## src/rtl/ucr_seq.sv

```systemverilog
// rtl/ucr_seq.sv - load/step/terminate sequencer for a cascaded UCR4 counter chain
module ucr_seq #(
   parameter int NDIG = 3,
   localparam int W = 4 * NDIG
) (
   input  logic         CLK,
   input  logic         RESET,
   input  logic         START,
   input  logic         UP,
   input  logic [0:W-1] PRESET,
   input  logic         STEP_EN,
   input  logic         ABORT,
   input  logic [0:W-1] CNT_Q,
   output logic [0:W-1] D,
   output logic [1:0]   SEL,
   output logic         CIN,
   output logic         BUSY,
   output logic         DONE,
   output logic         ABORTED,
   output logic [W-1:0] STEPS
);

   localparam logic [1:0] S_IDLE = 2'd0;
   localparam logic [1:0] S_LOAD = 2'd1;
   localparam logic [1:0] S_RUN  = 2'd2;
   localparam logic [1:0] S_DONE = 2'd3;

   localparam logic [1:0] SEL_LOAD = 2'b00;
   localparam logic [1:0] SEL_DEC  = 2'b01;
   localparam logic [1:0] SEL_INC  = 2'b10;
   localparam logic [1:0] SEL_HOLD = 2'b11;

   logic [1:0]   state_q, state_d;
   logic [0:W-1] d_q, d_d;
   logic         up_q, up_d;
   logic [W-1:0] steps_q, steps_d;
   logic         aborted_q, aborted_d;

   logic         at_term;
   logic         step;

   // Terminal detect and step qualification; the only use of CNT_Q is equality with T
   always_comb begin
      at_term = up_q ? (&CNT_Q) : (CNT_Q == '0);
      step    = (state_q == S_RUN) & STEP_EN & ~ABORT & ~at_term;
   end

   // Next-state logic: START latches the operation, ABORT outranks terminal detection
   always_comb begin
      state_d   = state_q;
      d_d       = d_q;
      up_d      = up_q;
      steps_d   = steps_q;
      aborted_d = aborted_q;
      case (state_q)
         S_IDLE: begin
            if (START) begin
               state_d   = S_LOAD;
               d_d       = PRESET;
               up_d      = UP;
               steps_d   = '0;
               aborted_d = 1'b0;
            end
         end
         S_LOAD: begin
            if (ABORT) begin
               state_d   = S_DONE;
               aborted_d = 1'b1;
            end else begin
               state_d   = S_RUN;
            end
         end
         S_RUN: begin
            if (step) begin
               steps_d = steps_q + W'(1);
            end
            if (ABORT) begin
               state_d   = S_DONE;
               aborted_d = 1'b1;
            end else if (at_term) begin
               state_d   = S_DONE;
               aborted_d = 1'b0;
            end
         end
         default: begin
            state_d = S_IDLE;
         end
      endcase
   end

   // State registers with synchronous active-low reset
   always_ff @(posedge CLK) begin
      if (!RESET) begin
         state_q   <= S_IDLE;
         d_q       <= '0;
         up_q      <= 1'b0;
         steps_q   <= '0;
         aborted_q <= 1'b0;
      end else begin
         state_q   <= state_d;
         d_q       <= d_d;
         up_q      <= up_d;
         steps_q   <= steps_d;
         aborted_q <= aborted_d;
      end
   end

   // Chain control outputs decoded from the current state
   always_comb begin
      case (state_q)
         S_LOAD:  SEL = SEL_LOAD;
         S_RUN:   SEL = up_q ? SEL_INC : SEL_DEC;
         default: SEL = SEL_HOLD;
      endcase
      D       = d_q;
      CIN     = step;
      BUSY    = (state_q == S_LOAD) | (state_q == S_RUN);
      DONE    = (state_q == S_DONE);
      ABORTED = (state_q == S_DONE) & aborted_q;
      STEPS   = steps_q;
   end

endmodule

```

## config.mk

```make
export PLATFORM = asap7
export DESIGN_NAME = ucr_seq
export DESIGN_NICKNAME = d
export VERILOG_FILES = /design/src/rtl/ucr_seq.sv
export SDC_FILE = /design/constraint.sdc
export NUM_CORES = 1
export LEC_CHECK = 0
export BUFFER_PORTS_ARGS = -buffer_cell BUFx2_ASAP7_75t_R
export CORE_UTILIZATION = 45
export CORNER = TC
export CTS_CLUSTER_DIAMETER = 50
export DETAILED_ROUTE_END_ITERATION = 12
export GPL_TIMING_DRIVEN = 0
export PLACE_DENSITY = 0.73
export SYNTH_ARGS = -nofsm -noshare
export SYNTH_HDL_FRONTEND = slang
export SYNTH_SLANG_ARGS = --single-unit
```

## constraint.sdc

```tcl
# times in ps, capacitances in fF
create_clock -name CLK -period 307 [get_ports CLK]
set_input_delay 15.35 -clock CLK [delete_from_list [all_inputs] [get_ports CLK]]
set_output_delay 15.35 -clock CLK [all_outputs]
set_load 1 [all_outputs]
```

# ---- Word level (Yosys, flattened, before mapping)
# Cells that the tools add are included.
dict set report word_totals {
  mem_bits_rw 0
  memories 0
  ff_bits 28
  latch_bits 0
  mem_bits_ro 0
  word_cells 45
  inputBits 30
}
dict set report op_classes {
  n_lt_le_gt_ge 0
  div_mod_pow 0
  n_eq_ne 7
  mux 16
  n_reduce_logical 9
  multipliers 0
  shifts 0
  addsub 1
  bitwise_logic 7
}
# op count
set ops {}
lappend ops {{two-way mux 12 bit} 2}
lappend ops {{one-hot mux 12 bit (2 select lines)} 1}
lappend ops {{adder 12 x 1 -> 12 bit (second input constant)} 1}
lappend ops {{zero test 12 bit} 1}
lappend ops {{AND reduction 12 bit} 1}
lappend ops {{two-way mux 2 bit} 4}
lappend ops {{two-way mux 1 bit} 6}
lappend ops {{!= test 2 bit (second input constant)} 3}
lappend ops {{one-hot mux 2 bit (3 select lines)} 1}
lappend ops {{AND 1 bit} 4}
lappend ops {{equality test 2 bit (second input constant)} 2}
lappend ops {{one-hot mux 2 bit (2 select lines)} 1}
lappend ops {{AND reduction 2 bit} 2}
lappend ops {{AND reduction 4 bit} 1}
lappend ops {{!= test 3 bit (second input constant)} 1}
lappend ops {{one-hot mux 1 bit (3 select lines)} 1}
lappend ops {{AND reduction 3 bit} 1}
lappend ops {{nonzero test 3 bit} 1}
lappend ops {{equality test 2 x 1 -> 1 bit (second input constant)} 1}
lappend ops {{zero test 2 bit} 1}
lappend ops {{NOT 1 bit} 2}
lappend ops {{nonzero test 2 bit} 1}
lappend ops {{OR 1 bit} 1}

# ---- Depth between registers and ports, before layout
# Gate-level depths: netlist of the first run.
dict set report logic_depth {
  ltp_word 6
  depth_mapped 7
}

# ---- Least setup slack after synthesis of the first run
# No wires, ideal clock.
dict set report synth_path {
  kind {register -> register}
  from {reg steps_q[3] (netlist: STEPS[3])}
  to {reg steps_q[10] (netlist: STEPS[10])}
  setup_slack_ps 28.3
  required_time_ps 300.2
  setup_time_ps 6.8
  period_less_slack_ps 278.7
  path_buffers 0
  path_stages_with_launch 6
  t_arrival_ps 271.9
  path_cell_list {DFFHQNx1 OR5x1 OR5x1 OR2x2 OR3x1 OA211x2}
}
dict set report synth_between {
  elab_chain_len 3
}
# item line
set synth_rtl {}
lappend synth_rtl {{from (decl)} 36} ;# logic [W-1:0] steps_q, steps_d;
lappend synth_rtl {{from (signal assigned)} 103} ;# steps_q <= steps_d;
lappend synth_rtl {{adder 12 x 1 -> 12 bit} 75} ;# steps_d = steps_q + W'(1);
lappend synth_rtl {{two-way mux 12 bit} 74} ;# if (step) begin
lappend synth_rtl {{one-hot mux 12 bit (2 select lines)} 55} ;# case (state_q)
# Every way passes these cells. The select of a mux whose other input is x is not followed.
# A chain may end at the register's enable or synchronous reset.

# ---- Worst setup path in the final report of the first run
# Same ends and word-level chain as after synthesis.

==> run metrics, run 1 <==
status completed; netlist area before placement 22.2 um^2; Setup violations, final 0; Cell Pwr Density 8830 nW/um^2; fin worst setup slack 12.0 ps; vias in the first global route 1870; Final ANT Viol Nets 0; Leakage 0.0266 uW; Arr. time, crit path about 350 ps; Avg Synthesized Cell Area 0.122 um^2; core area 47.0 um^2; Worst path most repeated cell OR5x1; die area 81.3 um^2; WL per Instance 1.52 um; clk_skew roughly 5.1 ps; CP max stage cell DFFHQNx1; Num CTS Buffers 3; IO Count 60; Clock Latency Late Sink between 50 and 60 ps; Storage cell area 8.16 um^2; post-synthesis sequential area ratio 36.8%; crit-path cells OR5x1 > OR5x1 > OR2x2 > OR3x1 > OA211x2; DR iter-0 viols 11; CTS sink count 28; initial core utilization 47.1%; max_slew headroom 83.1%; CP top delay family simple AND/OR/NAND/NOR gates; Multi-input gate area 11.8 um^2; CP Max Fanout 6; hold depth 3; slowest stage delay, CP 70 ps; ranking of synthesized cells by area DFFHQNx1 37%, OA211x2 9.5%, INVx1 6.3%; routed wl M3 214 um; RD Place Congestion 0.524; Syn-to-layout area delta 34.7%; worst vdd ir around 0.0023 V; worst slew pin tran 54.1 ps; TNS Setup 0 ps; root buf cell BUFx2; Synth top cells by count 32 x INVx1, 28 x DFFHQNx1, 18 x OA211x2, 15 x NAND2x1; die width 9.02 um; DP Worst Slack 17.4 ps; fin. max-slew vios 0; post-synth top area cell DFFHQNx1; Clock transition at path regs 48 ps; H-tree depth 1; share of layout cells above drive strength 1 52.8%; grt total ovfl 0; DR WL M4 56 um; number of buffers added on ports 59; Nets 296; syn nets 212; clock buffer depth 2; top-count cell post-synth INVx1; final worst path period need slightly below 300 ps; Final Cycle Share 96.1%; number of fillers in the final layout roughly 260; num rows 25; max cap viols 0; reg2reg path depth 5; Antenna Diode Count 0; Seq cells post-synth 28; final hold vios 0; DR vias/cell between 6 and 7; count of different cell masters after synthesis 25; CP startpoint kind flop; Setup Crit Path Kind flop to flop; Gate Count Post-Synth between 150 and 200; ys flop type DFFHQNx1; Detailed Place HPWL 355 um; Async SR Flop Fraction 0%; Yosys warnings 1; Fmax 3390 MHz; number of cells on the critical path 5; DR vias a little under 2000; DR DRC count 0; largest net degree at the start of global routing 16; Min-Delay Path Class input port to flop; CTS tree built; area share of the largest cell type after synthesis 36.8%; total track usage 7.50%; routed wire length about 480 um; Die Height 9.02 um; RSZ-0062 raised after global routing no; Worst Path Buf+Inv 0; critical path data required time roughly 360 ps; Pre-antenna DRT Iters 4; CP endpoint kind flop; first-pass GRT wire length 780 um; M2 Routed Length 181 um
## state kept, by name, summed over array words and instances, names as in the netlist
| register | count |
|---|---|
| STEPS | 12 |
| state_q | 2 |
| up_q | 1 |
| aborted_q | 1 |
| D | 12 |
## worst min-delay path, stage by stage
cell,delay [ps]
BUFx2,15
BUFx2,17
OA211x2,30
## layer usage
metal / track usage, % / part of all wire, % / up-vias
M1: - / - / 801
M2: 15.6 / 38 / 971
M3: 14.3 / 45 / 130
M4: 3.75 / 12 / 28
M5: 3.11 / 5.2 / 0
M6: 0 / 0 / 0
M7: 0 / 0 / -
## placed cells by master, fill, tap and decap left out, types with 3 or more instances in the layout
master,instances
INVx1,32
OR3x1,10
BUFx2,88
OR2x2,3
OA21x2,10
AO221x1,3
AND3x1,6
OA211x2,18
BUFx3,4
OR4x1,4
AND4x1,6
AND2x2,11
DFFHQNx1,28
AO21x1,5
NAND2x1,15
NOR2x1,3
AND5x1,4
## power breakdown
part,internal (uW),switching [uW],leakage (uW)
registers,122,6.39,0.00624
clock network,16.1,32.1,0.000341
logic,45.8,40.8,0.0200
total,184,79.3,0.0266
## cells by family (layout without fill, tap and decap cells)
family	after synthesis	after routing	share of synthesized area (%)
xor+xnor	1	1	0.724
compound gates	43	43	23.6
simple gates	67	67	28.9
buf+inv	43	126	9.93
flops	28	28	36.8
## area by class of cell
type | count | share of cell area (%)
Sequential cell | 28 | 27.4
Multi-Input combinational cell | 111 | 39.5
Tap cell | 50 | 4.89
Buffer | 11 | 2.98
Clock buffer | 4 | 1.12
Timing Repair Buffer | 79 | 19.4
Inverter | 32 | 4.69
## per-stage QoR
stage	power [uW]	cell area [um^2]	util, %	hold slack [ps]	std cells
after floorplan	188	22.2	-	22.3	182
after global placement	213	27.9	59.4	43.0	291
after detailed placement	213	27.9	59.4	43.4	291
after CTS	262	29.6	63.0	2.71	313
after global routing	273	29.8	63.5	0.318	315
final	264	29.8	63.5	3.98	315
## final timing paths
check | slack, ps | startpoint | end
setup / recovery | 12 | STEPS[3] | STEPS[10]
hold / removal | 4 | PRESET[8] | D[8]
setup reg to reg | 12 | STEPS[3] | STEPS[10]
hold reg to reg | 67 | aborted_q | aborted_q
## repair_timing
| action | in CTS | in global routing |
|---|---|---|
| gates cloned | 0 | 0 |
| hold buffers | 17 | 0 |
| resized for setup | 2 | 1 |
| hold endpoints to repair | 16 | 0 |
| endpoints found under the setup margin | 1 | 1 |
| setup buffers | 1 | 2 |
No activity file was read; power rests on OpenSTA's default activity.
==> inputs of run 2 (changes only) <==
BUFFER_PORTS_ARGS = not set   (was -buffer_cell BUFx2_ASAP7_75t_R)
CORE_MARGIN = 1   (was not set)
CORE_UTILIZATION = 50   (was 45)
DONT_BUFFER_PORTS = 1   (was not set)
PLACE_DENSITY = 0.68   (was 0.73)
==> run 2 against run 1 <==
  * Hold slack worse by 2.4 ps
  * Clock skew is 0.33 ps higher
  * Final area is 10% lower
  * Total power is 4.5% lower
  * Register-to-register slack hardly changed
  * Sequential cell count stayed put
  * Combinational power is 11% lower
  * Non-clock buffer count is 39 lower
  * Die area is 7.8% lower
  * Critical path depth stayed put
  * Largest cell class unchanged
  * Largest power group unchanged
==> run metrics, run 2 (synthesis gave the netlist of run 1 again) <==
RSZ-0062 raised after global routing no; internal power 172 uW (-6.4%); num rows 24 (-4.0%); total track usage 7.97% (+0.48 points); final worst path period need 296 ps (+1.46 ps); Final ANT Viol Nets 0 (unchanged); max_slew headroom 83.0% (-0.11 points); Detailed Place HPWL 355 um (-0.23%); CP startpoint kind flop; WL per Instance 1.80 um (+19%); Comb power frac 30.7% (-2.2 points); worst slew pin tran 54.5 ps (+0.364 ps); grt total ovfl 0 (unchanged); CP Max Fanout 6 (unchanged); root buf cell BUFx2; critical path data required time 363 ps (+2 ps); CTS tree built; Syn-to-layout area delta 21.2%; commonest non-fill, non-tap cell in the layout BUFx2; register share of total power 51.1% (+2.3 points); IO Count 60 (unchanged); Clock transition at path regs 51 ps (+3 ps); die width 8.66 um (-4.0%); Pre-antenna DRT Iters 4 (unchanged); max cap viols 0 (unchanged); P_sw 79.1 uW (-0.21%); commonest cells after routing, fill and taps aside 51 x BUFx2, 32 x INVx1, 28 x DFFHQNx1, 18 x OA211x2, 15 x NAND2x1; die area 74.9 um^2 (-7.8%); Antenna Diode Count 0 (unchanged); DR vias 1799 (-6.8%); number of buffers added on ports 0 (-100%); Setup Crit Path Kind flop to flop; Min-Delay Path Class input port to flop; DR DRC count 0 (unchanged); Leakage 0.0230 uW (-14%); Num CTS Buffers 3 (unchanged); Nets 257 (-13%); Sw Ratio 31.4% (+1.4 points); Clock Latency Late Sink 53 ps (+2 ps); Setup violations, final 0 (unchanged); routed wire length 493 um (+3.1%); clock buffer depth 2 (unchanged); CP endpoint kind flop; hold depth 3 (unchanged); DR iter-0 viols 24 (+13); share of layout cells above drive strength 1 44.7% (-8.1 points); TNS Setup 0 ps (unchanged); initial core utilization 51.9% (+4.8 points); number of fillers in the final layout 226 (-12%); clk_skew 5.43 ps (+0.332 ps); Power Total 252 uW (-4.5%); Fmax 3370 MHz (-0.49%); Util after Layout 62.9% (-0.53 points); DR vias/cell 6.57 (+7.2%); status completed; Die Height 8.66 um (-4.0%); first-pass GRT wire length 791 um (+1.4%); Arr. time, crit path 353 ps (+4 ps); H-tree depth 1 (unchanged); vias in the first global route 1785 (-4.5%); RD Place Congestion 0.533 (+1.7%); reg2reg path depth 5 (unchanged); final hold vios 0 (unchanged); clock network power share 18.2% (about the same); largest net degree at the start of global routing 17 (+1); Cell Pwr Density 9360 nW/um^2 (+6.1%); worst vdd ir 0.00236 V (+3.4%); core area 42.7 um^2 (-9.2%); fin. max-slew vios 0 (unchanged); Final Cycle Share 96.6% (+0.48 points); CTS sink count 28 (unchanged)
## run 2: cell types whose count changed in the layout (fill, tap and decap cells not counted)
| cell | previous run | this run |
|---|---|---|
| BUFx2 | 88 | 51 |
| BUFx3 | 4 | 2 |
| BUFx4f | 1 | 0 |
| INVx3 | 0 | 1 |
## run 2: worst max-delay path, cell delays in order (launching register included)
cell and delay [ps]:
DFFHQNx1 71, OR5x1 70, OR5x1 63, OR2x2 30, OR3x1 28, OA211x2 35
## run 2: through the flow
step	cells	hold slack, ps	area (um^2)	worst slack (ps)
after global routing	274	0.0408	26.9	3.31
after floorplan	182	22.3	22.2	28.3
after CTS	268	1.40	26.3	0.496
after detailed placement	230	23.3	23.6	17.0
final	274	1.57	26.9	10.5
after global placement	230	23.1	23.6	19.2
## run 2: final timing paths
kind / from / endpoint / slack, ps
worst min register to register: STEPS[11] / STEPS[11] / 82
worst max-delay path: STEPS[3] / STEPS[10] / 11
worst max register to register: STEPS[3] / STEPS[10] / 11
worst min-delay path: PRESET[9] / D[9] / 2
## run 2: timing repair
action | in CTS | in global routing
resized for setup | 1 | 1
pin swaps | 0 | 0
setup endpoints to repair | 1 | 1
hold endpoints to repair | 22 | 5
setup buffers | 0 | 1
hold buffers | 34 | 5
## run 2: cell type report
| class | count | area (um^2) | area share (%) |
|---|---|---|---|
| timing repair buffer | 40 | 2.99 | 11.1 |
| clock inverter | 1 | 0.0729 | 0.271 |
| sequential | 28 | 8.16 | 30.4 |
| clock buffer | 3 | 0.219 | 0.814 |
| buffer | 11 | 0.831 | 3.09 |
| multi-input combinational | 111 | 11.8 | 43.9 |
| tap | 48 | 1.40 | 5.21 |
| inverter | 32 | 1.40 | 5.21 |
## run 2: routing by layer
| layer | routed length, um | track usage [%] | vias to the layer above | share of wire (%) |
|---|---|---|---|---|
| M1 | - | - | 723 | - |
| M2 | 179 | 15.8 | 923 | 36 |
| M6 | 0 | 0 | 0 | 0 |
| M3 | 224 | 15.8 | 112 | 45 |
| M5 | 43 | 4.28 | 0 | 8.7 |
| M4 | 45 | 3.10 | 41 | 9.1 |
| M7 | 0 | 0 | - | 0 |
## run 2: power groups by stage
stage,combinational [uW],clock [uW],sequential [uW]
2_1_floorplan,54.7,0,133
3_3_place_gp,60.4,0,133
3_5_place_dp,61.4,0,133
4_1_cts,74.7,45.7,128
5_1_grt,81.6,48.0,129
6_report,77.3,45.8,128
==> inputs of run 3 (changes only) <==
clock period = 370 ps   (was 307 ps; I/O delays follow)
==> run 3 against run 2 <==
  * First-iteration DRC count decreased by 25%
  * Final cell count is 2.2% lower
  * Sequential power down 16%
  * Clock skew increased by 0.083 ps
  * Die area unchanged
  * Wire length is 0.81% lower
  * Hold slack improved by 2.3 ps
  * Via count down 0.22%
  * Combinational power shrank 21%
  * Largest power group unchanged
==> run metrics, run 3 (synthesis gave the netlist of run 1 again) <==
status completed; CTS sink count 28 (unchanged); root buf cell BUFx2; Num CTS Buffers 3 (unchanged); critical path data required time 352 ps (-12 ps); Arr. time, crit path 299 ps (-54 ps); RSZ-0062 raised after global routing no; Final Cycle Share between 80% and 90%; vias in the first global route 1785 (unchanged); CTS tree built; Fmax between 3000 and 4000 MHz; num rows 24 (unchanged); commonest cells after routing, fill and taps aside 48 x BUFx2, 32 x INVx1, 28 x DFFHQNx1, 18 x OA211x2, 15 x NAND2x1; setup bufs post-CTS 0 (unchanged); TNS Setup 0 ps (unchanged); Clock Latency Late Sink 53 ps (about the same); max_slew headroom 82.8% (-0.17 points); max cap viols 0 (unchanged); clock buffer depth 2 (unchanged); Setup violations, final 0 (unchanged); Cell Pwr Density 7830 nW/um^2 (-16%); DR vias/cell 6.70 (+2.0%); initial core utilization 51.9% (unchanged); register share of total power 51.7% (+0.6 points); r2r endpoint STEPS[10]; CP startpoint kind flop; Worst path most repeated cell BUFx2; DP Worst Slack 80.0 ps (+63.0 ps); worst slew pin tran 55.0 ps (+0.546 ps); RD Place Congestion 0.533 (unchanged); Min-Delay Path Class input port to flop; share of layout cells above drive strength 1 43.2% (-1.5 points); post-CTS resize count 0 (-1); Pre-antenna DRT Iters 4 (unchanged); Setup Crit Path Kind flop to output port; WL per Instance 1.82 um (+1.4%); Leakage 0.0222 uW (-3.5%); largest net degree at the start of global routing 17 (unchanged); Placed Area 23.6 um^2 (unchanged); Sw Ratio 31.6% (+0.14 points); hold depth 3 (unchanged); P_sw 65.1 uW (-18%); CP max stage cell DFFHQNx1; Util after Layout 61.7% (-1.3 points); slowest stage delay, CP 58 ps (-13 ps); number of buffers added on ports 0 (unchanged); Syn-to-layout area delta 18.8%; worst r2r src STEPS[3]; core area 42.7 um^2 (unchanged); clock network power share 18.5% (+0.3 points); Comb power frac 29.8% (-0.9 points); commonest non-fill, non-tap cell in the layout BUFx2; hold buffers post-CTS 33 (-2.9%); Worst Min Path Start PRESET[2]; Final Cell Area 26.3 um^2 (-2.0%); worst vdd ir 0.00194 V (-18%); first-pass GRT wire length 791 um (unchanged); R2R setup slack 73 ps (+63 ps); DR DRC count 0 (unchanged); Power Total 206 uW (-18%); clk_skew 5.52 ps (+0.0834 ps); grt total ovfl 0 (unchanged); crit-path cells BUFx2 > INVx1 > OR3x1 > AOI221x1 > BUFx2 > AND2x2; Die Height 8.66 um (unchanged); routed wire length 489 um (-0.81%); internal power 141 uW (-18%); total track usage 7.97% (unchanged); fin worst setup slack 52.5 ps (+42.0 ps); final hold vios 0 (unchanged); die area 74.9 um^2 (unchanged); Final ANT Viol Nets 0 (unchanged); final worst path period need 318 ps; DR iter-0 viols 18 (-25%); hold endpoint D[2]; H-tree depth 1 (unchanged); reg2reg path depth 5 (unchanged); die width 8.66 um (unchanged); Clock transition at path regs 51 ps (about the same); CP endpoint kind output port; fin. max-slew vios 0 (unchanged); CP Max Fanout 10 (+4); Antenna Diode Count 0 (unchanged); DR vias 1795 (-0.22%); IO Count 60 (unchanged); Nets 251 (-2.3%); Detailed Place HPWL 355 um (unchanged)
==> run 3: cell types whose count changed in the layout (fill, tap and decap cells not counted) <==
| cell | change |
|---|---|
| BUFx3 | -2 |
| BUFx2 | -3 |
| BUFx6f | -1 |
==> run 3: power by group through the flow <==
stage          Clock [uW]  Combinational [uW]  Sequential, uW
3_5_place_dp            0                51.0             111
3_3_place_gp            0                50.1             111
2_1_floorplan           0                45.4             110
4_1_cts              38.0                61.1             107
5_1_grt              39.8                64.9             107
6_report             38.2                61.3             107
==> run 3: layer usage <==
metal / global-route usage, % / wire [um] / up-vias
M1: - / - / 711
M2: 15.8 / 175 / 930
M3: 15.8 / 226 / 113
M4: 3.10 / 44 / 41
M5: 4.28 / 43 / 0
M6: 0 / 0 / 0
M7: 0 / 0 / -
==> run 3: layout make-up <==
class	instances	area, um^2
Tap cell	48	1.40
Clock buffer	3	0.219
Fill cell	223	16.4
Buffer	11	0.802
Sequential cell	28	8.16
Clock inverter	1	0.0729
Timing Repair Buffer	34	2.48
Multi-Input combinational cell	111	11.8
Inverter	32	1.40
==> run 3: worst max path at each step <==
stage / startpoint / endpoint / depth (start not counted)
finish: state_q[0] / CIN / 6
global route: state_q[0] / CIN / 6
CTS: state_q[0] / CIN / 6
floorplan: STEPS[3] / STEPS[10] / 5
detailed placement: STEPS[3] / STEPS[10] / 5
global placement: STEPS[3] / STEPS[10] / 5
==> run 3: through the flow <==
step | std cells | hold WS (ps)
finish | 268 | 3.90
global route | 268 | 2.05
CTS | 267 | 0.0420
detailed placement | 230 | 26.4
global placement | 230 | 26.3
floorplan | 182 | 25.5
==> run 3: worst max-delay path, delay by kind of cell, from the launching register on <==
kind                   cells  cell delay (ps)
AO/OA/AOI/OAI              1               23
AND/OR/NAND/NOR            2               69
flip-flops                 1               58
buffers and inverters      3               94
